The PDK used here is ASAP7 with modified .lib files: the timing, capacitance and power values were changed, while the .lef, .gds and wire RC files are unchanged. All results below are for the modified .lib, and differ from what the original PDK gives.

### config.mk
export PLATFORM = asap7
export DESIGN_NAME = alu_reduce_accum
export DESIGN_NICKNAME = d
export VERILOG_FILES = /design/src/rtl/alu_reduce_accum_pkg.sv /design/src/rtl/alu_reduce_step.sv /design/src/rtl/alu_reduce_accum.sv
export SDC_FILE = /design/constraint.sdc
export NUM_CORES = 1
export LEC_CHECK = 0
export BUFFER_PORTS_ARGS = -buffer_cell BUFx4_ASAP7_75t_R
export CORE_MARGIN = 1
export CORE_UTILIZATION = 34
export CORNER = TC
export DETAILED_ROUTE_END_ITERATION = 16
export GPL_TIMING_DRIVEN = 0
export SETUP_SLACK_MARGIN = 2.0
export SYNTH_ARGS = -nofsm -noshare
export SYNTH_HDL_FRONTEND = slang
export SYNTH_SLANG_ARGS = --single-unit
export TC_NLDM_LIB_FILES = /design/modified/asap7sc7p5t_AO_RVT_TT_nldm_211120.lib /design/modified/asap7sc7p5t_INVBUF_RVT_TT_nldm_220122.lib /design/modified/asap7sc7p5t_OA_RVT_TT_nldm_211120.lib /design/modified/asap7sc7p5t_SIMPLE_RVT_TT_nldm_211120.lib /design/modified/asap7sc7p5t_SEQ_RVT_TT_nldm_220123.lib
### constraint.sdc
# times in ps, capacitances in fF
create_clock -name clk -period 640 [get_ports clk]
set_clock_uncertainty 15 [all_clocks]
set_input_delay 32 -clock clk [delete_from_list [all_inputs] [get_ports clk]]
set_output_delay 32 -clock clk [all_outputs]
set_load 2 [all_outputs]
### src/rtl/alu_reduce_accum_pkg.sv
// alu_reduce_accum_pkg: shared reduction modes, FSM states and default widths
// Optional feature macro used by this slice: ALU_REDUCE_SAT_EN (saturating RED_SUM)
package alu_reduce_accum_pkg;
    localparam int DEF_DATA_W = 32;
    localparam int DEF_CNT_W  = 16;
    typedef enum logic [1:0] {
        RED_SUM   = 2'd0,
        RED_MIN   = 2'd1,
        RED_EQCNT = 2'd2
    } red_mode_t;
    typedef enum logic [1:0] {
        IDLE  = 2'd0,
        ACCUM = 2'd1,
        DONE  = 2'd2
    } red_state_t;
endpackage

### src/rtl/alu_reduce_step.sv
// alu_reduce_step: one combinational reduction step (acc, data, eq, mode -> next_acc, carry)
// Ports: acc/data are the running value and the new ALU result, eq the ALU EQ flag,
// mode the reduction select (2'd3 treated as sum); carry flags a sum carry-out.
// Macro ALU_REDUCE_SAT_EN: sum clamps to all-ones on carry instead of wrapping.
module alu_reduce_step
    import alu_reduce_accum_pkg::*;
#(
    parameter int DATA_W = DEF_DATA_W
) (
    input  logic [DATA_W-1:0] acc,
    input  logic [DATA_W-1:0] data,
    input  logic              eq,
    input  logic [1:0]        mode,
    output logic [DATA_W-1:0] next_acc,
    output logic              carry
);
    logic [DATA_W:0]   sum;
    logic [DATA_W-1:0] eq_ext;
    logic [DATA_W-1:0] sum_val;
    logic              is_sum;
    assign sum    = {1'b0, acc} + {1'b0, data};
    assign eq_ext = {{(DATA_W-1){1'b0}}, eq};
    assign is_sum = (mode != RED_MIN) && (mode != RED_EQCNT);
`ifdef ALU_REDUCE_SAT_EN
    assign sum_val = sum[DATA_W] ? '1 : sum[DATA_W-1:0];
`else
    assign sum_val = sum[DATA_W-1:0];
`endif
    always_comb begin
        carry    = is_sum && sum[DATA_W];
        next_acc = (mode == RED_MIN)   ? ((data < acc) ? data : acc) :
                   (mode == RED_EQCNT) ? acc + eq_ext : sum_val;
    end
endmodule

### src/rtl/alu_reduce_accum.sv
// alu_reduce_accum: folds a packet of ALU results into one sum / unsigned min / EQ count
// Ports: in_* is the ALU result beat stream (valid/ready, in_last ends a packet, mode
// sampled on the first beat); out_* presents data, beat count and sticky overflow with
// valid/ready; busy is high while a packet is open or a result is pending.
// Macro ALU_REDUCE_SAT_EN: saturating sum (handled in alu_reduce_step).
module alu_reduce_accum
    import alu_reduce_accum_pkg::*;
#(
    parameter int DATA_W = DEF_DATA_W,
    parameter int CNT_W  = DEF_CNT_W
) (
    input  logic              clk,
    input  logic              rst,
    input  logic              in_valid,
    output logic              in_ready,
    input  logic [DATA_W-1:0] in_data,
    input  logic              in_eq,
    input  logic              in_last,
    input  logic [1:0]        mode,
    output logic              out_valid,
    input  logic              out_ready,
    output logic [DATA_W-1:0] out_data,
    output logic [CNT_W-1:0]  out_count,
    output logic              out_ovf,
    output logic              busy
);
    red_state_t        state, state_n;
    logic [DATA_W-1:0] acc, step_acc, step_in;
    logic [CNT_W-1:0]  count;
    logic [1:0]        mode_q, step_mode;
    logic              ovf, carry, accept, idle;
    assign idle   = state == IDLE;
    assign accept = in_valid && in_ready;
    // First beat folds into the identity of the incoming mode so the step logic is shared.
    assign step_mode = idle ? mode : mode_q;
    assign step_in   = idle ? ((mode == RED_MIN) ? '1 : '0) : acc;
    alu_reduce_step #(.DATA_W(DATA_W)) u_step (
        .acc      (step_in),
        .data     (in_data),
        .eq       (in_eq),
        .mode     (step_mode),
        .next_acc (step_acc),
        .carry    (carry)
    );
    always_ff @(posedge clk or posedge rst) begin
        if (rst) state <= IDLE;
        else     state <= state_n;
    end
    always_comb begin
        state_n   = state;
        in_ready  = state != DONE;
        out_valid = state == DONE;
        busy      = state != IDLE;
        case (state)
            IDLE, ACCUM: state_n = accept ? (in_last ? DONE : ACCUM) : state;
            DONE:        state_n = out_ready ? IDLE : DONE;
            default:     state_n = IDLE;
        endcase
    end
    always_ff @(posedge clk or posedge rst) begin
        if (rst) begin
            acc    <= '0;
            count  <= '0;
            mode_q <= '0;
            ovf    <= 1'b0;
        end else if (accept) begin
            acc    <= step_acc;
            mode_q <= step_mode;
            count  <= idle ? CNT_W'(1) : (&count ? count : count + CNT_W'(1));
            ovf    <= !idle && (ovf || carry || &count);
        end
    end
    assign out_data  = acc;
    assign out_count = count;
    assign out_ovf   = ovf;
endmodule

### asap7_excerpts/config.mk
# From asap7/config.mk (excerpt)
# The design's config.mk overrides what is set with ?=.
export DONT_USE_CELLS          = *x1p*_ASAP7* *xp*_ASAP7*
export DONT_USE_CELLS          += SDF* ICG*
export IO_PLACER_H             ?= M4
export IO_PLACER_V             ?= M5
export PLACE_DENSITY ?= 0.60
export MIN_ROUTING_LAYER       ?= M2
export MIN_CLK_ROUTING_LAYER   ?= M4
export MAX_ROUTING_LAYER       ?= M7
### asap7_excerpts/tech.lef
# From asap7/lef/asap7_tech_1x_201209.lef (excerpt)
LAYER M1
  TYPE ROUTING ;
  DIRECTION VERTICAL ;
  PITCH 0.036 ;
  WIDTH 0.018 ;
END M1
LAYER M2
  TYPE ROUTING ;
  DIRECTION HORIZONTAL ;
  WIDTH 0.018 ;
  PITCH 0.045 0.036 ;
END M2
LAYER M3
  TYPE ROUTING ;
  DIRECTION VERTICAL ;
  PITCH 0.036 ;
  WIDTH 0.018 ;
END M3
LAYER M4
  TYPE ROUTING ;
  DIRECTION HORIZONTAL ;
  PITCH 0.048 ;
  WIDTH 0.024 ;
END M4
LAYER M5
  TYPE ROUTING ;
  DIRECTION VERTICAL ;
  PITCH 0.048 ;
  WIDTH 0.024 ;
END M5
LAYER M6
  TYPE ROUTING ;
  DIRECTION HORIZONTAL ;
  PITCH 0.064 ;
  WIDTH 0.032 ;
END M6
LAYER M7
  TYPE ROUTING ;
  DIRECTION VERTICAL ;
  PITCH 0.064 ;
  WIDTH 0.032 ;
  TYPE ROUTING ;
  DIRECTION VERTICAL ;
END M7
# From asap7/lef/asap7sc7p5t_28_R_1x_220121a.lef (excerpt)
SITE asap7sc7p5t
  CLASS CORE ;
  SIZE 0.054 BY 0.270 ;
END asap7sc7p5t
### asap7_excerpts/setRC.tcl
# From asap7/setRC.tcl (excerpt)
# Resistance in kohm and capacitance in fF, per um of wire. Final timing uses extracted values instead.
set_layer_rc -layer M2 -resistance 4.62311E-02 -capacitance 1.84542E-01
set_layer_rc -layer M3 -resistance 3.63251E-02 -capacitance 1.53955E-01
set_layer_rc -layer M4 -resistance 2.03083E-02 -capacitance 1.89434E-01
set_layer_rc -layer M5 -resistance 1.93005E-02 -capacitance 1.71593E-01
set_layer_rc -layer M6 -resistance 1.18619E-02 -capacitance 1.76146E-01
set_layer_rc -layer M7 -resistance 1.25311E-02 -capacitance 1.47030E-01
set_wire_rc -signal -resistance 3.23151E-02 -capacitance 1.73323E-01
set_wire_rc -clock -resistance 5.13971E-02 -capacitance 1.44549E-01
### asap7_excerpts/modified/cells.lib
/* Modified .lib (not the original ASAP7 values) */
/* An excerpt, not the whole library; the values are the modified ones that the flow read. It holds,
   for a selection of cell families, the type with the most total area after synthesis of the first
   run. Some cells of the worst setup path after synthesis of the first run are included. Some of
   that path's arcs have their delay table, with only the index points near the path's slews and
   loads. Of an arc's conditions, only those that set its delay on the path are kept. Further tables
   are examples, with their first few index points only. Units and nominal conditions, the same in
   each file, are given once. Everything else is left out. */
/* /design/modified/asap7sc7p5t_AO_RVT_TT_nldm_211120.lib (modified) */
library (asap7sc7p5t_AO_RVT_TT_nldm_211120) {
  delay_model : table_lookup;
  capacitive_load_unit (1,ff);
  leakage_power_unit : "1pW";
  time_unit : "1ps";
  voltage_unit : "1V";
  input_threshold_pct_fall : 50;
  input_threshold_pct_rise : 50;
  nom_voltage : 0.7;
  output_threshold_pct_fall : 50;
  output_threshold_pct_rise : 50;
  slew_lower_threshold_pct_fall : 10;
  slew_lower_threshold_pct_rise : 10;
  slew_upper_threshold_pct_fall : 90;
  slew_upper_threshold_pct_rise : 90;
  lu_table_template (delay_template_7x7_x1) {
    variable_1 : input_net_transition;
    variable_2 : total_output_net_capacitance;
  }
  power_lut_template (power_template_7x7_x1) {
    variable_1 : input_transition_time;
    variable_2 : total_output_net_capacitance;
  }
  cell (AO21x1_ASAP7_75t_R) {
    area : 0.08748;
    leakage_power () {
      value : 268.146;
    }
    pin (Y) {
      direction : output;
      function : "(A1 * A2) + (B)";
      internal_power () {
        related_pin : "B";
        when : "(!A1 * !A2)";
        rise_power (power_template_7x7_x1) {
          index_1 ("5, 10, 20");
          index_2 ("0.72, 1.44");
          values ( \
            "0.0555896, 0.0578193", \
            "0.0533016, 0.0554053", \
            "0.0510598, 0.0528328" \
          );
        }
      }
    }
    pin (A1) {
      direction : input;
      capacitance : 0.761754;
      rise_capacitance : 0.761754;
      fall_capacitance : 0.750046;
    }
    pin (A2) {
      direction : input;
      capacitance : 0.780927;
      rise_capacitance : 0.780927;
      fall_capacitance : 0.780366;
    }
    pin (B) {
      direction : input;
      capacitance : 0.78191;
      rise_capacitance : 0.773379;
      fall_capacitance : 0.78191;
    }
  }
  cell (AO31x2_ASAP7_75t_R) {
    area : 0.23328;
    pin (Y) {
      direction : output;
      function : "(A1 * A2 * A3) + (B)";
      timing () {
        related_pin : "A3";
        timing_sense : positive_unate;
        timing_type : combinational;
        cell_fall (delay_template_7x7_x1) {
          index_1 ("20, 40");
          index_2 ("1.44, 2.88, 5.76");
          values ( \
            "32.1007, 36.1602, 43.1359", \
            "38.0901, 42.2364, 49.2918" \
          );
        }
      }
    }
    pin (A1) {
      direction : input;
      capacitance : 1.51736;
      rise_capacitance : 1.50081;
      fall_capacitance : 1.51736;
    }
    pin (A2) {
      direction : input;
      capacitance : 1.41239;
      rise_capacitance : 1.41239;
      fall_capacitance : 1.40972;
    }
    pin (A3) {
      direction : input;
      capacitance : 1.39829;
      rise_capacitance : 1.39829;
      fall_capacitance : 1.3944;
    }
    pin (B) {
      direction : input;
      capacitance : 1.24913;
      rise_capacitance : 1.24913;
      fall_capacitance : 1.24745;
    }
  }
}
/* /design/modified/asap7sc7p5t_INVBUF_RVT_TT_nldm_220122.lib (modified) */
library (asap7sc7p5t_INVBUF_RVT_TT_nldm_211120) {
  lu_table_template (delay_template_7x7_x1) {
    variable_1 : input_net_transition;
    variable_2 : total_output_net_capacitance;
  }
  cell (BUFx2_ASAP7_75t_R) {
    area : 0.0729;
    leakage_power () {
      value : 298.773;
    }
    pin (Y) {
      direction : output;
      function : "A";
    }
    pin (A) {
      direction : input;
      capacitance : 0.625106;
      rise_capacitance : 0.625106;
      fall_capacitance : 0.625049;
    }
  }
  cell (BUFx6f_ASAP7_75t_R) {
    area : 0.1458;
    pin (Y) {
      direction : output;
      function : "A";
      timing () {
        related_pin : "A";
        timing_sense : positive_unate;
        timing_type : combinational;
        cell_fall (delay_template_7x7_x1) {
          index_1 ("10, 20");
          index_2 ("5.76, 11.52");
          values ( \
            "27.7113, 32.948", \
            "32.6357, 37.8729" \
          );
        }
      }
    }
    pin (A) {
      direction : input;
      capacitance : 1.40736;
      rise_capacitance : 1.40598;
      fall_capacitance : 1.40736;
    }
  }
  cell (INVx1_ASAP7_75t_R) {
    area : 0.04374;
    leakage_power () {
      value : 61.3906;
    }
    pin (Y) {
      direction : output;
      function : "!A";
      timing () {
        related_pin : "A";
        timing_sense : negative_unate;
        timing_type : combinational;
        cell_fall (delay_template_7x7_x1) {
          index_1 ("40, 80");
          index_2 ("0.72, 1.44, 2.88");
          values ( \
            "10.0844, 13.5452, 18.6832", \
            "13.1917, 18.0256, 25.2294" \
          );
        }
      }
    }
    pin (A) {
      direction : input;
      capacitance : 0.855501;
      rise_capacitance : 0.855501;
      fall_capacitance : 0.855113;
    }
  }
}
/* /design/modified/asap7sc7p5t_OA_RVT_TT_nldm_211120.lib (modified) */
library (asap7sc7p5t_OA_RVT_TT_nldm_211120) {
  lu_table_template (delay_template_7x7_x1) {
    variable_1 : input_net_transition;
    variable_2 : total_output_net_capacitance;
  }
  cell (OA211x2_ASAP7_75t_R) {
    area : 0.11664;
    leakage_power () {
      value : 388.193;
    }
    pin (Y) {
      direction : output;
      function : "(A1 * B * C) + (A2 * B * C)";
    }
    pin (A1) {
      direction : input;
      capacitance : 0.444164;
      rise_capacitance : 0.439642;
      fall_capacitance : 0.444164;
    }
    pin (A2) {
      direction : input;
      capacitance : 0.470386;
      rise_capacitance : 0.470152;
      fall_capacitance : 0.470386;
    }
    pin (B) {
      direction : input;
      capacitance : 0.358369;
      rise_capacitance : 0.358369;
      fall_capacitance : 0.35267;
    }
    pin (C) {
      direction : input;
      capacitance : 0.368053;
      rise_capacitance : 0.368053;
      fall_capacitance : 0.360229;
    }
  }
  cell (OA31x2_ASAP7_75t_R) {
    area : 0.2187;
    pin (Y) {
      direction : output;
      function : "(A1 * B1) + (A2 * B1) + (A3 * B1)";
      timing () {
        related_pin : "A2";
        timing_sense : positive_unate;
        timing_type : combinational;
        cell_rise (delay_template_7x7_x1) {
          index_1 ("5, 10, 20");
          index_2 ("1.44, 2.88");
          values ( \
            "25.9342, 29.8794", \
            "27.3955, 31.3509", \
            "30.4807, 34.4155" \
          );
        }
      }
    }
    pin (A1) {
      direction : input;
      capacitance : 0.802398;
      rise_capacitance : 0.787662;
      fall_capacitance : 0.802398;
    }
    pin (A2) {
      direction : input;
      capacitance : 0.806548;
      rise_capacitance : 0.793289;
      fall_capacitance : 0.806548;
    }
    pin (A3) {
      direction : input;
      capacitance : 0.967912;
      rise_capacitance : 0.967912;
      fall_capacitance : 0.966575;
    }
    pin (B1) {
      direction : input;
      capacitance : 0.456638;
      rise_capacitance : 0.456638;
      fall_capacitance : 0.449585;
    }
  }
}
/* /design/modified/asap7sc7p5t_SIMPLE_RVT_TT_nldm_211120.lib (modified) */
library (asap7sc7p5t_SIMPLE_RVT_TT_nldm_211120) {
  lu_table_template (delay_template_7x7_x1) {
    variable_1 : input_net_transition;
    variable_2 : total_output_net_capacitance;
  }
  power_lut_template (power_template_7x7_x1) {
    variable_1 : input_transition_time;
    variable_2 : total_output_net_capacitance;
  }
  cell (AND2x2_ASAP7_75t_R) {
    area : 0.08748;
    leakage_power () {
      value : 212.696;
    }
    pin (Y) {
      direction : output;
      function : "(A * B)";
    }
    pin (A) {
      direction : input;
      capacitance : 0.570325;
      rise_capacitance : 0.570325;
      fall_capacitance : 0.554722;
    }
    pin (B) {
      direction : input;
      capacitance : 0.62106;
      rise_capacitance : 0.620709;
      fall_capacitance : 0.62106;
    }
  }
  cell (AND4x1_ASAP7_75t_R) {
    area : 0.10206;
    pin (Y) {
      direction : output;
      function : "(A * B * C * D)";
      timing () {
        related_pin : "C";
        timing_sense : positive_unate;
        timing_type : combinational;
        cell_rise (delay_template_7x7_x1) {
          index_1 ("5, 10, 20, 40");
          index_2 ("0.72, 1.44");
          values ( \
            "39.6069, 45.2668", \
            "41.0026, 46.6454", \
            "43.4831, 49.1225", \
            "48.0284, 53.7207" \
          );
        }
      }
    }
    pin (A) {
      direction : input;
      capacitance : 0.701652;
      rise_capacitance : 0.700286;
      fall_capacitance : 0.701652;
    }
    pin (B) {
      direction : input;
      capacitance : 0.651975;
      rise_capacitance : 0.651975;
      fall_capacitance : 0.638579;
    }
    pin (C) {
      direction : input;
      capacitance : 0.648179;
      rise_capacitance : 0.648179;
      fall_capacitance : 0.632586;
    }
    pin (D) {
      direction : input;
      capacitance : 0.669979;
      rise_capacitance : 0.669979;
      fall_capacitance : 0.654666;
    }
  }
  cell (MAJx2_ASAP7_75t_R) {
    area : 0.13122;
    leakage_power () {
      value : 373.618;
    }
    pin (Y) {
      direction : output;
      function : "(A * B) + (A * C) + (B * C)";
      timing () {
        related_pin : "C";
        timing_sense : positive_unate;
        timing_type : combinational;
        when : "(!A * B)";
        cell_fall (delay_template_7x7_x1) {
          index_1 ("10, 20, 40");
          index_2 ("1.44, 2.88");
          values ( \
            "38.782, 43.5822", \
            "42.6682, 47.4696", \
            "49.7094, 54.4956" \
          );
        }
      }
    }
    pin (A) {
      direction : input;
      capacitance : 0.555785;
      rise_capacitance : 0.555446;
      fall_capacitance : 0.555785;
    }
    pin (B) {
      direction : input;
      capacitance : 1.04877;
      rise_capacitance : 1.04046;
      fall_capacitance : 1.04877;
    }
    pin (C) {
      direction : input;
      capacitance : 0.891879;
      rise_capacitance : 0.891879;
      fall_capacitance : 0.891106;
    }
  }
  cell (NAND2x1_ASAP7_75t_R) {
    area : 0.08748;
    leakage_power () {
      value : 226.264;
    }
    pin (Y) {
      direction : output;
      function : "(!A) + (!B)";
      timing () {
        related_pin : "A";
        timing_sense : negative_unate;
        timing_type : combinational;
        cell_rise (delay_template_7x7_x1) {
          index_1 ("5, 10, 20");
          index_2 ("0.72, 1.44");
          values ( \
            "11.6224, 14.9423", \
            "13.5436, 16.9725", \
            "17.6408, 21.005" \
          );
        }
      }
    }
    pin (A) {
      direction : input;
      capacitance : 1.29714;
      rise_capacitance : 1.29714;
      fall_capacitance : 1.2497;
    }
    pin (B) {
      direction : input;
      capacitance : 1.29733;
      rise_capacitance : 1.29538;
      fall_capacitance : 1.29733;
    }
  }
  cell (NOR2x1_ASAP7_75t_R) {
    area : 0.08748;
    leakage_power () {
      value : 101.758;
    }
    pin (Y) {
      direction : output;
      function : "(!A * !B)";
      timing () {
        related_pin : "A";
        timing_sense : negative_unate;
        timing_type : combinational;
        cell_rise (delay_template_7x7_x1) {
          index_1 ("5, 10, 20");
          index_2 ("0.72, 1.44, 2.88");
          values ( \
            "8.26157, 10.759, 15.6791", \
            "9.60001, 12.1172, 17.0628", \
            "11.7251, 14.526, 19.4982" \
          );
        }
      }
    }
    pin (A) {
      direction : input;
      capacitance : 0.901224;
      rise_capacitance : 0.867369;
      fall_capacitance : 0.901224;
    }
    pin (B) {
      direction : input;
      capacitance : 0.915462;
      rise_capacitance : 0.915462;
      fall_capacitance : 0.913239;
    }
  }
  cell (OR3x1_ASAP7_75t_R) {
    area : 0.08748;
    leakage_power () {
      value : 181.767;
    }
    pin (Y) {
      direction : output;
      function : "(A) + (B) + (C)";
      timing () {
        related_pin : "A";
        timing_sense : positive_unate;
        timing_type : combinational;
        cell_rise (delay_template_7x7_x1) {
          index_1 ("5, 10");
          index_2 ("0.72, 1.44");
          values ( \
            "12.3734, 15.2195", \
            "13.9318, 16.7725" \
          );
        }
      }
    }
    pin (A) {
      direction : input;
      capacitance : 0.63883;
      rise_capacitance : 0.63883;
      fall_capacitance : 0.636565;
    }
    pin (B) {
      direction : input;
      capacitance : 0.597307;
      rise_capacitance : 0.585082;
      fall_capacitance : 0.597307;
    }
    pin (C) {
      direction : input;
      capacitance : 0.597616;
      rise_capacitance : 0.584251;
      fall_capacitance : 0.597616;
    }
  }
  cell (TIEHIx1_ASAP7_75t_R) {
    area : 0.04374;
    leakage_power () {
      value : 1.10481;
    }
    pin (H) {
      direction : output;
      function : "1";
    }
  }
  cell (XNOR2x2_ASAP7_75t_R) {
    area : 0.16038;
    leakage_power () {
      value : 581.881;
    }
    pin (Y) {
      direction : output;
      function : "(A * B) + (!A * !B)";
      timing () {
        related_pin : "B";
        timing_sense : negative_unate;
        timing_type : combinational;
        when : "!A";
        cell_rise (delay_template_7x7_x1) {
          index_1 ("20, 40");
          index_2 ("1.44, 2.88");
          values ( \
            "25.1961, 27.7411", \
            "29.0051, 31.5478" \
          );
        }
      }
      internal_power () {
        related_pin : "B";
        when : "!A";
        rise_power (power_template_7x7_x1) {
          index_1 ("5, 10, 20");
          index_2 ("1.44, 2.88, 5.76");
          values ( \
            "0.391753, 0.398023, 0.404185", \
            "0.388586, 0.394596, 0.400532", \
            "0.383922, 0.389932, 0.396206" \
          );
        }
      }
    }
    pin (A) {
      direction : input;
      capacitance : 1.11855;
      rise_capacitance : 1.11365;
      fall_capacitance : 1.11855;
    }
    pin (B) {
      direction : input;
      capacitance : 1.0814;
      rise_capacitance : 1.0814;
      fall_capacitance : 0.961135;
    }
  }
}
/* /design/modified/asap7sc7p5t_SEQ_RVT_TT_nldm_220123.lib (modified) */
library (asap7sc7p5t_SEQ_RVT_TT_nldm_220123) {
  lu_table_template (delay_template_7x7) {
    variable_1 : input_net_transition;
    variable_2 : total_output_net_capacitance;
  }
  power_lut_template (passive_power_template_7x1) {
    variable_1 : input_transition_time;
  }
  cell (DFFASRHQNx1_ASAP7_75t_R) {
    area : 0.37908;
    leakage_power () {
      value : 499.2;
    }
    pin (QN) {
      direction : output;
      function : "IQN";
      timing () {
        related_pin : "CLK";
        timing_sense : non_unate;
        timing_type : rising_edge;
        cell_fall (delay_template_7x7) {
          index_1 ("5, 10");
          index_2 ("1.44, 2.88, 5.76");
          values ( \
            "49.413, 57.1337, 68.5485", \
            "50.8792, 58.6036, 70.0183" \
          );
        }
      }
    }
    pin (CLK) {
      direction : input;
      capacitance : 0.50456;
      rise_capacitance : 0.50456;
      fall_capacitance : 0.502595;
      internal_power () {
        when : "(!D * !RESETN * !SETN * !QN)";
        rise_power (passive_power_template_7x1) {
          index_1 ("5, 10, 20");
          values ( \
            "0.173559, 0.17167, 0.168498" \
          );
        }
      }
    }
    pin (D) {
      direction : input;
      capacitance : 0.61223;
      rise_capacitance : 0.61223;
      fall_capacitance : 0.609043;
    }
    pin (RESETN) {
      direction : input;
      capacitance : 0.806371;
      rise_capacitance : 0.806371;
      fall_capacitance : 0.803683;
    }
    pin (SETN) {
      direction : input;
      capacitance : 1.1766;
      rise_capacitance : 1.17419;
      fall_capacitance : 1.1766;
    }
    ff (IQN,IQNN) {
      clear : "!SETN";
      clocked_on : "CLK";
      next_state : "!D";
      preset : "!RESETN";
    }
  }
}
# results with the modified .lib
Use of the excerpt's cells after synthesis of the first run --
Instances and area:
- DFFASRHQNx1 | number 53, area of all instances 20.091 um^2
- XNOR2x2 | number 62, area of all instances 9.944 um^2
- AO21x1 | number 94, area of all instances 8.223 um^2
- AND2x2 | number 82, area of all instances 7.173 um^2
- AO31x2 | number 25, area of all instances 5.832 um^2
- OA211x2 | number 43, area of all instances 5.016 um^2
- OR3x1 | number 56, area of all instances 4.899 um^2
- NAND2x1 | number 53, area of all instances 4.636 um^2
- BUFx2 | number 53, area of all instances 3.864 um^2
- MAJx2 | number 28, area of all instances 3.674 um^2
- INVx1 | number 79, area of all instances 3.455 um^2
- OA31x2 | number 15, area of all instances 3.280 um^2
- AND4x1 | number 24, area of all instances 2.449 um^2
- NOR2x1 | number 25, area of all instances 2.187 um^2
- BUFx6f | number 3, area of all instances 0.437 um^2
- TIEHIx1 | number 1, area of all instances 0.044 um^2
- types not in the excerpt (30) | number 293, area of all instances 34.875 um^2
- all cells | number 989, area of all instances 120.081 um^2

Cell delays on the worst setup path before layout of the first run --
OpenSTA, ideal clock, no wires.
Start of the path: kind register -> register, clock arrival at the launching flip-flop 0.0 ps
Arc by arc:
- DFFASRHQNx1 | pins CLK to QN, transitions rise to fall, input slew 0.0 ps, fanout 3, load 5.44 fF, cell delay 65.8 ps, arrival at the output 65.8 ps
- AND2x4 | pins A to Y, transitions fall to fall, input slew 46.3 ps, fanout 4, load 5.05 fF, cell delay 48.0 ps, arrival at the output 113.9 ps
- BUFx6f | pins A to Y, transitions fall to fall, input slew 19.5 ps, fanout 10, load 11.39 fF, cell delay 37.5 ps, arrival at the output 151.4 ps
- AO31x2 | pins A3 to Y, transitions fall to fall, input slew 24.6 ps, fanout 5, load 3.56 fF, cell delay 39.2 ps, arrival at the output 190.6 ps
- AND2x2 | pins B to Y, transitions fall to fall, input slew 21.9 ps, fanout 1, load 1.39 fF, cell delay 33.9 ps, arrival at the output 224.4 ps
- FAx1 | pins CI to CON, transitions fall to rise, input slew 13.4 ps, fanout 2, load 1.97 fF, cell delay 42.1 ps, arrival at the output 266.5 ps
- INVx1 | pins A to Y, transitions rise to fall, input slew 75.9 ps, fanout 1, load 1.05 fF, cell delay 15.0 ps, arrival at the output 281.5 ps
- MAJx2 | pins B to Y, transitions fall to fall, input slew 17.4 ps, fanout 1, load 0.89 fF, cell delay 41.5 ps, arrival at the output 323.0 ps
- MAJx2 | pins C to Y, transitions fall to fall, input slew 14.1 ps, fanout 3, load 2.51 fF, cell delay 43.9 ps, arrival at the output 367.0 ps
- AO21x1 | pins A1 to Y, transitions fall to fall, input slew 21.8 ps, fanout 3, load 2.57 fF, cell delay 42.4 ps, arrival at the output 409.3 ps
- AO221x1 | pins B1 to Y, transitions fall to fall, input slew 28.7 ps, fanout 4, load 3.73 fF, cell delay 60.6 ps, arrival at the output 469.9 ps
- AO21x1 | pins A1 to Y, transitions fall to fall, input slew 41.8 ps, fanout 3, load 2.66 fF, cell delay 50.0 ps, arrival at the output 519.9 ps
- XNOR2x2 | pins B to Y, transitions fall to rise, input slew 30.1 ps, fanout 2, load 1.52 fF, cell delay 27.3 ps, arrival at the output 547.2 ps
- AND4x1 | pins C to Y, transitions rise to rise, input slew 10.3 ps, fanout 1, load 0.77 fF, cell delay 41.5 ps, arrival at the output 588.7 ps
- AO21x1 | pins B to Y, transitions rise to rise, input slew 22.0 ps, fanout 1, load 0.79 fF, cell delay 25.4 ps, arrival at the output 614.1 ps
- OA31x2 | pins A2 to Y, transitions rise to rise, input slew 16.4 ps, fanout 1, load 0.61 fF, cell delay 27.1 ps, arrival at the output 641.2 ps
At the end point: data arrival time 641.2 ps, required time 608.8 ps, path slack -32.4 ps

# results with the modified .lib
==> flow_metrics.env, run 1 <==
export IMPL_outcome="complete, but fails checks"
export IMPL_violations="setup timing"
export IMPL_cp_arrival_ps=743
export IMPL_dp_hpwl_um=3060
export IMPL_place_ws_ps=-95.6
export IMPL_maxCapViolCount=0
export IMPL_r2r_end="out_data[22]$_DFFE_PP0P_"
export IMPL_io_buffers=85
export IMPL_ant_nets=0
export IMPL_ys_ff_latch=53
export IMPL_finish_utilization=0.417
export IMPL_fin_nets=1243
export IMPL_ios=92
export IMPL_dr_first_iter_drc_count=288
export IMPL_wl_m2_um=1510
export IMPL_yosysMostFrequentCell="AO21x1"
export IMPL_drt_pass1_iterations=4
export IMPL_max_vdd_ir_drop_mv=1.63
export IMPL_initial_utilization=0.344
export IMPL_startpoint_type="flip-flop"
export IMPL_routed_via_density=8.46
export IMPL_finalSetupViolCount=20
export IMPL_max_freq_mhz=1480
export IMPL_clk_pin_slew_worst_paths_ps=47
export IMPL_ys_flop_type="DFFASRHQNx1"
export IMPL_rsz0062_at_grt="true"
export IMPL_yosysSeqAreaShare=0.167
export IMPL_rows=69
export IMPL_relSlewSlack=0.601
export IMPL_min_path_type="input port to asynchronous set/reset pin"
export IMPL_drc=0
export IMPL_crit_fanout=10
export IMPL_core_area_um2=349
export IMPL_wire_per_inst_um=3.12
export IMPL_finalCritPeriodShare=1.06
export IMPL_fp_dieW_um=20.8
export IMPL_die_area_um2=432
export IMPL_drive_above_1_share=0.510
export IMPL_grt_usage=0.114
export IMPL_dp_cells=1265
export IMPL_synth_async_sr_flop_share=1.00
export IMPL_wl_m3_um=2080
export IMPL_required_ps=706
export IMPL_ys_types=46
export IMPL_layout_min_cycle_time_ps=676
export IMPL_synthTopCellsByCount="AO21x1, AND2x2, INVx1, XNOR2x2, OR3x1"
export IMPL_cts_sinks=53
export IMPL_grt_pass1_wl_um=5960
export IMPL_synth_top_area_share=0.167
export IMPL_wirelength_um=4190
export IMPL_htreeDepth=2
export IMPL_cts_path_max_buffers=2
export IMPL_r2r_cells=14
export IMPL_setup_tns_ps=-344
export IMPL_clock_tree_root_cell="BUFx4"
export IMPL_cts_tree="built"
export IMPL_syn_avg_cell_area_um2=0.121
export IMPL_rrSetupSlack_ps=-36
export IMPL_hold_viol_final=0
export IMPL_final_cells=1341
export IMPL_wl_m4_um=504
export IMPL_gp_congestion=0.604
export IMPL_clk_latency_ps=95
export IMPL_via_count=11349
export IMPL_antenna_cells=0
export IMPL_fin_ws_ps=-36.2
export IMPL_yosysWarnings=1
export IMPL_grt_ovfl_total=0
export IMPL_leakage_nw=242
export IMPL_cts_buffers=5
export IMPL_yosysTopAreaCell="DFFASRHQNx1"
export IMPL_reg2reg_from="state[0]$_DFFE_PP0P_"
export IMPL_tightest_slew_ps=128
export IMPL_grt_max_degree=32
export IMPL_criticalPathCategory="flip-flop to flip-flop"
export IMPL_first_global_vias=9664
export IMPL_cp_end_kind="flip-flop"
export IMPL_netlist_top_cells_area="DFFASRHQNx1, XNOR2x2, AO21x1, AND2x2, AO31x2"
export IMPL_slew_violations=0
export IMPL_die_y_um=20.8
export IMPL_area_delta_synth_final_pct=21.2
export IMPL_syn_area_um2=120
export IMPL_p_per_area_mw_per_mm2=7680
export IMPL_netlist_instances=989
==> power breakdown <==
part	switching, mW	total (mW)	internal (mW)
Clock	0.0408	0.0583	0.0175
Combinational	0.525	0.920	0.395
Sequential	0.0520	0.140	0.0883
Total	0.618	1.12	0.500
==> cell families (layout without fill, tap and decap cells) <==
kind of cell	count (synthesis)	in the layout	synth area share
flops	53	53	0.167
buf+inv	145	307	0.0741
fa+ha+maj	29	29	0.0323
other cells	1	53	0.000364
compound gates	334	334	0.351
xor+xnor	84	84	0.112
simple gates	343	343	0.263
==> critical path: stages (launching register included) <==
cell and delay, ps:
DFFASRHQNx1 76, AND2x4 45, INVx1 37, OR3x1 35, BUFx4f 46, BUFx6f 44, NAND2x1 14, AO22x1 43
AO32x1 51, AO221x2 65, AO21x2 50, XNOR2x2 27, AND4x1 43, AO21x1 28, OA31x2 30
==> per-layer routing <==
metal  part of all wire  GRT usage  up-vias
M3                 0.50      0.238      943
M6                    0          0        0
M1                    -          -     3944
M7                    0          0        -
M5                0.023     0.0197        0
M2                 0.36      0.264     6357
M4                 0.12     0.0290      105
==> final cells by class <==
cell class	count	area, um^2
plain buffers	62	7.01
clock buffers	6	0.685
clock inverters	2	0.175
fillers	1860	204
inverters	80	3.53
multi-input cells	790	91.9
flip-flops and latches	53	20.1
well taps	138	4.02
tie cells	53	2.32
repair buffers	157	15.8
==> state kept, by name, indices dropped and copies added, names as in the netlist <==
register   flops
out_count     16
mode_q         2
out_data      32
out_ovf        1
state          2
==> worst max path at each step <==
stage,start,endpoint,slack (ps),depth (start not counted)
after global placement,state[0]$_DFFE_PP0P_,out_data[24]$_DFFE_PP0P_,-94,15
after global routing,state[0]$_DFFE_PP0P_,out_data[24]$_DFFE_PP0P_,-48,15
after detailed placement,state[0]$_DFFE_PP0P_,out_data[24]$_DFFE_PP0P_,-96,15
after CTS,state[0]$_DFFE_PP0P_,out_data[24]$_DFFE_PP0P_,-37,15
after floorplan,state[0]$_DFFE_PP0P_,out_data[31]$_DFFE_PP0P_,-18,13
final,state[0]$_DFFE_PP0P_,out_data[22]$_DFFE_PP0P_,-36,14
==> what timing repair did <==
item / CTS / global route
pin swaps: 37 / 10
gates resized for setup: 60 / 23
gates cloned: 1 / 1
endpoints found under the hold margin: 32 / 0
endpoints found under the setup margin: 33 / 31
hold buffers: 11 / 0
setup buffers: 49 / 9
==> through the flow <==
| stage | power (mW) | hold WS [ps] | instance area (um^2) |
|---|---|---|---|
| 6_report | 1.12 | 5.30 | 146 |
| 5_1_grt | 1.15 | 2.67 | 146 |
| 4_1_cts | 1.09 | 4.41 | 144 |
| 3_5_place_dp | 0.982 | 43.5 | 136 |
| 3_3_place_gp | 0.981 | 42.9 | 135 |
| 2_1_floorplan | 0.808 | 13.7 | 123 |
==> cells in the final DEF, fill, tap and decap left out, types with 51 or more instances in the layout <==
cell	instances
BUFx3	53
AND2x2	79
AO21x1	89
OR3x1	56
BUFx4	91
TIEHIx1	53
INVx1	78
XNOR2x2	62
NAND2x1	51
DFFASRHQNx1	53
Power figures use the tool's default switching activity.
==> run 2, diff against run 1 <==
CELL_PAD_IN_SITES_DETAIL_PLACEMENT = 1   (was not set)
CELL_PAD_IN_SITES_GLOBAL_PLACEMENT = 1   (was not set)
PLACE_DENSITY_LB_ADDON = 0.1   (was not set)
# results with the modified .lib
==> flow_metrics.env, run 2 (synthesized netlist as in run 1, its figures left out) <==
export IMPL_outcome="complete, but fails checks"
export IMPL_violations="setup timing"
export IMPL_setup_tns_ps=-544
export IMPL_r2r_end="out_data[22]$_DFFE_PP0P_"
export IMPL_rrSetupSlack_ps=-45
export IMPL_cp_cell_sequence="AND2x4 -> INVx1 -> OR3x1 -> BUFx4f -> BUFx12f -> NAND2x1 -> AO22x1 -> AO32x1 -> AO221x2 -> AO21x2 -> XNOR2x2 -> AND4x1 -> AO21x1 -> OA31x2"
export IMPL_core_area_um2=349
export IMPL_min_path_type="input port to flip-flop"
export IMPL_ant_nets=0
export IMPL_routed_via_density=8.55
export IMPL_p_per_area_mw_per_mm2=7750
export IMPL_cts_tree="built"
export IMPL_dp_hpwl_um=3340
export IMPL_grt_usage=0.126
export IMPL_io_buffers=85
export IMPL_crit_buf_inv=3
export IMPL_max_vdd_ir_drop_mv=1.54
export IMPL_criticalPathCategory="flip-flop to flip-flop"
export IMPL_hold_depth=5
export IMPL_startpoint_type="flip-flop"
export IMPL_whs_ps=7.61
export IMPL_wirelength_um=4650
export IMPL_multi_input_area_um2=91.9
export IMPL_maxCapViolCount=0
export IMPL_critPathSlowestCell="DFFASRHQNx1"
export IMPL_htreeDepth=2
export IMPL_gp_congestion=0.599
export IMPL_total_power_mw=1.12
export IMPL_crit_fanout=10
export IMPL_drt_pass1_iterations=4
export IMPL_nFillCells=2319
export IMPL_drc=0
export IMPL_grt_ovfl_total=0
export IMPL_antenna_cells=0
export IMPL_via_count=11405
export IMPL_hold_viol_final=0
export IMPL_cts_sinks=53
export IMPL_cts_path_max_buffers=2
export IMPL_register_area_um2=20.1
export IMPL_design_area_um2=145
export IMPL_tightest_slew_ps=133
export IMPL_cpPeakStageDelay_ps=72
export IMPL_reg2reg_from="state[1]$_DFFE_PP0P_"
export IMPL_cts_buffers=5
export IMPL_crit_family="compound AO/OA/AOI/OAI gates"
export IMPL_fin_ws_ps=-44.9
export IMPL_clk_pin_slew_worst_paths_ps=51
export IMPL_r2r_cells=14
export IMPL_first_global_vias=9883
export IMPL_area_delta_synth_final_pct=20.4
export IMPL_grt_max_degree=31
export IMPL_layout_common_cells="BUFx4, AO21x1, INVx1, AND2x2, XNOR2x2"
export IMPL_largest_reg_flops=32
export IMPL_fin_nets=1237
export IMPL_cp_arrival_ps=752
export IMPL_required_ps=707
export IMPL_wire_per_inst_um=3.49
export IMPL_max_freq_mhz=1460
export IMPL_rows=69
export IMPL_die_area_um2=432
export IMPL_place_area_um2=136
export IMPL_relSlewSlack=0.585
export IMPL_clk_latency_ps=97
export IMPL_finish_utilization=0.414
export IMPL_finalCritPeriodShare=1.07
export IMPL_initial_utilization=0.344
export IMPL_cp_end_kind="flip-flop"
export IMPL_layout_min_cycle_time_ps=685
export IMPL_fp_dieW_um=20.8
export IMPL_clock_tree_root_cell="BUFx4"
export IMPL_drive_above_1_share=0.507
export IMPL_ios=92
export IMPL_rsz0062_at_grt="true"
export IMPL_hold_end="out_data[6]$_DFFE_PP0P_"
export IMPL_leakage_nw=239
export IMPL_hold_path_startpoint="in_data[6]"
export IMPL_die_y_um=20.8
export IMPL_final_common_cell="BUFx4"
export IMPL_grt_pass1_wl_um=6450
export IMPL_slew_violations=0
export IMPL_dr_first_iter_drc_count=241
export IMPL_finalSetupViolCount=24
==> run 2: stage by stage <==
stage,setup slack (ps),cells
global route,-53.7,1334
global placement,-113,1264
detailed placement,-112,1265
CTS,-43.3,1323
finish,-44.9,1334
floorplan,-18.1,1041
==> run 2: worst max path at each step <==
stage | startpoint | endpoint | depth (start not counted)
after floorplan | state[0]$_DFFE_PP0P_ | out_data[31]$_DFFE_PP0P_ | 13
after global placement | state[0]$_DFFE_PP0P_ | out_data[20]$_DFFE_PP0P_ | 13
after detailed placement | state[0]$_DFFE_PP0P_ | out_data[20]$_DFFE_PP0P_ | 13
after CTS | state[0]$_DFFE_PP0P_ | out_data[24]$_DFFE_PP0P_ | 15
after global routing | state[0]$_DFFE_PP0P_ | out_data[24]$_DFFE_PP0P_ | 15
final | state[1]$_DFFE_PP0P_ | out_data[22]$_DFFE_PP0P_ | 14
==> run 2: worst reg2reg max path, stage delays in order, from the launching register on <==
cell	delay [ps]
DFFASRHQNx1	72
AND2x4	46
INVx1	37
OR3x1	37
BUFx4f	48
BUFx12f	44
NAND2x1	20
AO22x1	45
AO32x1	55
AO221x2	68
AO21x2	58
XNOR2x2	28
AND4x1	43
AO21x1	27
OA31x2	30
==> run 2: where the power goes <==
group | switching [mW] | leakage [nW] | internal [mW]
clock | 0.0415 | 1.49 | 0.0128
combinational | 0.534 | 222 | 0.391
sequential | 0.0523 | 15.6 | 0.0883
total | 0.628 | 239 | 0.493
==> run 2: cell type report <==
type,count,share of cell area
tie cells,53,0.0160
repair buffers,150,0.101
multi-input cells,791,0.636
inverters,80,0.0244
plain buffers,62,0.0511
clock inverters,2,0.00101
clock buffers,5,0.00353
well taps,138,0.0278
flip-flops and latches,53,0.139
==> run 2: repair_timing <==
| item | in CTS | in global routing |
|---|---|---|
| hold buffers | 11 | 0 |
| hold endpoints to repair | 33 | 0 |
| endpoints found under the setup margin | 33 | 30 |
| setup buffers | 41 | 8 |
| resized for setup | 65 | 20 |
| pin swaps | 25 | 15 |
| gates cloned | 2 | 3 |
==> run 2: layer usage <==
metal / routed length (um) / track usage / vias up
M1: - / - / 3932
M2: 1880 / 0.302 / 6677
M3: 2300 / 0.263 / 726
M4: 399 / 0.0261 / 70
M5: 75 / 0.0148 / 0
M6: 0 / 0 / 0
M7: 0 / 0 / -
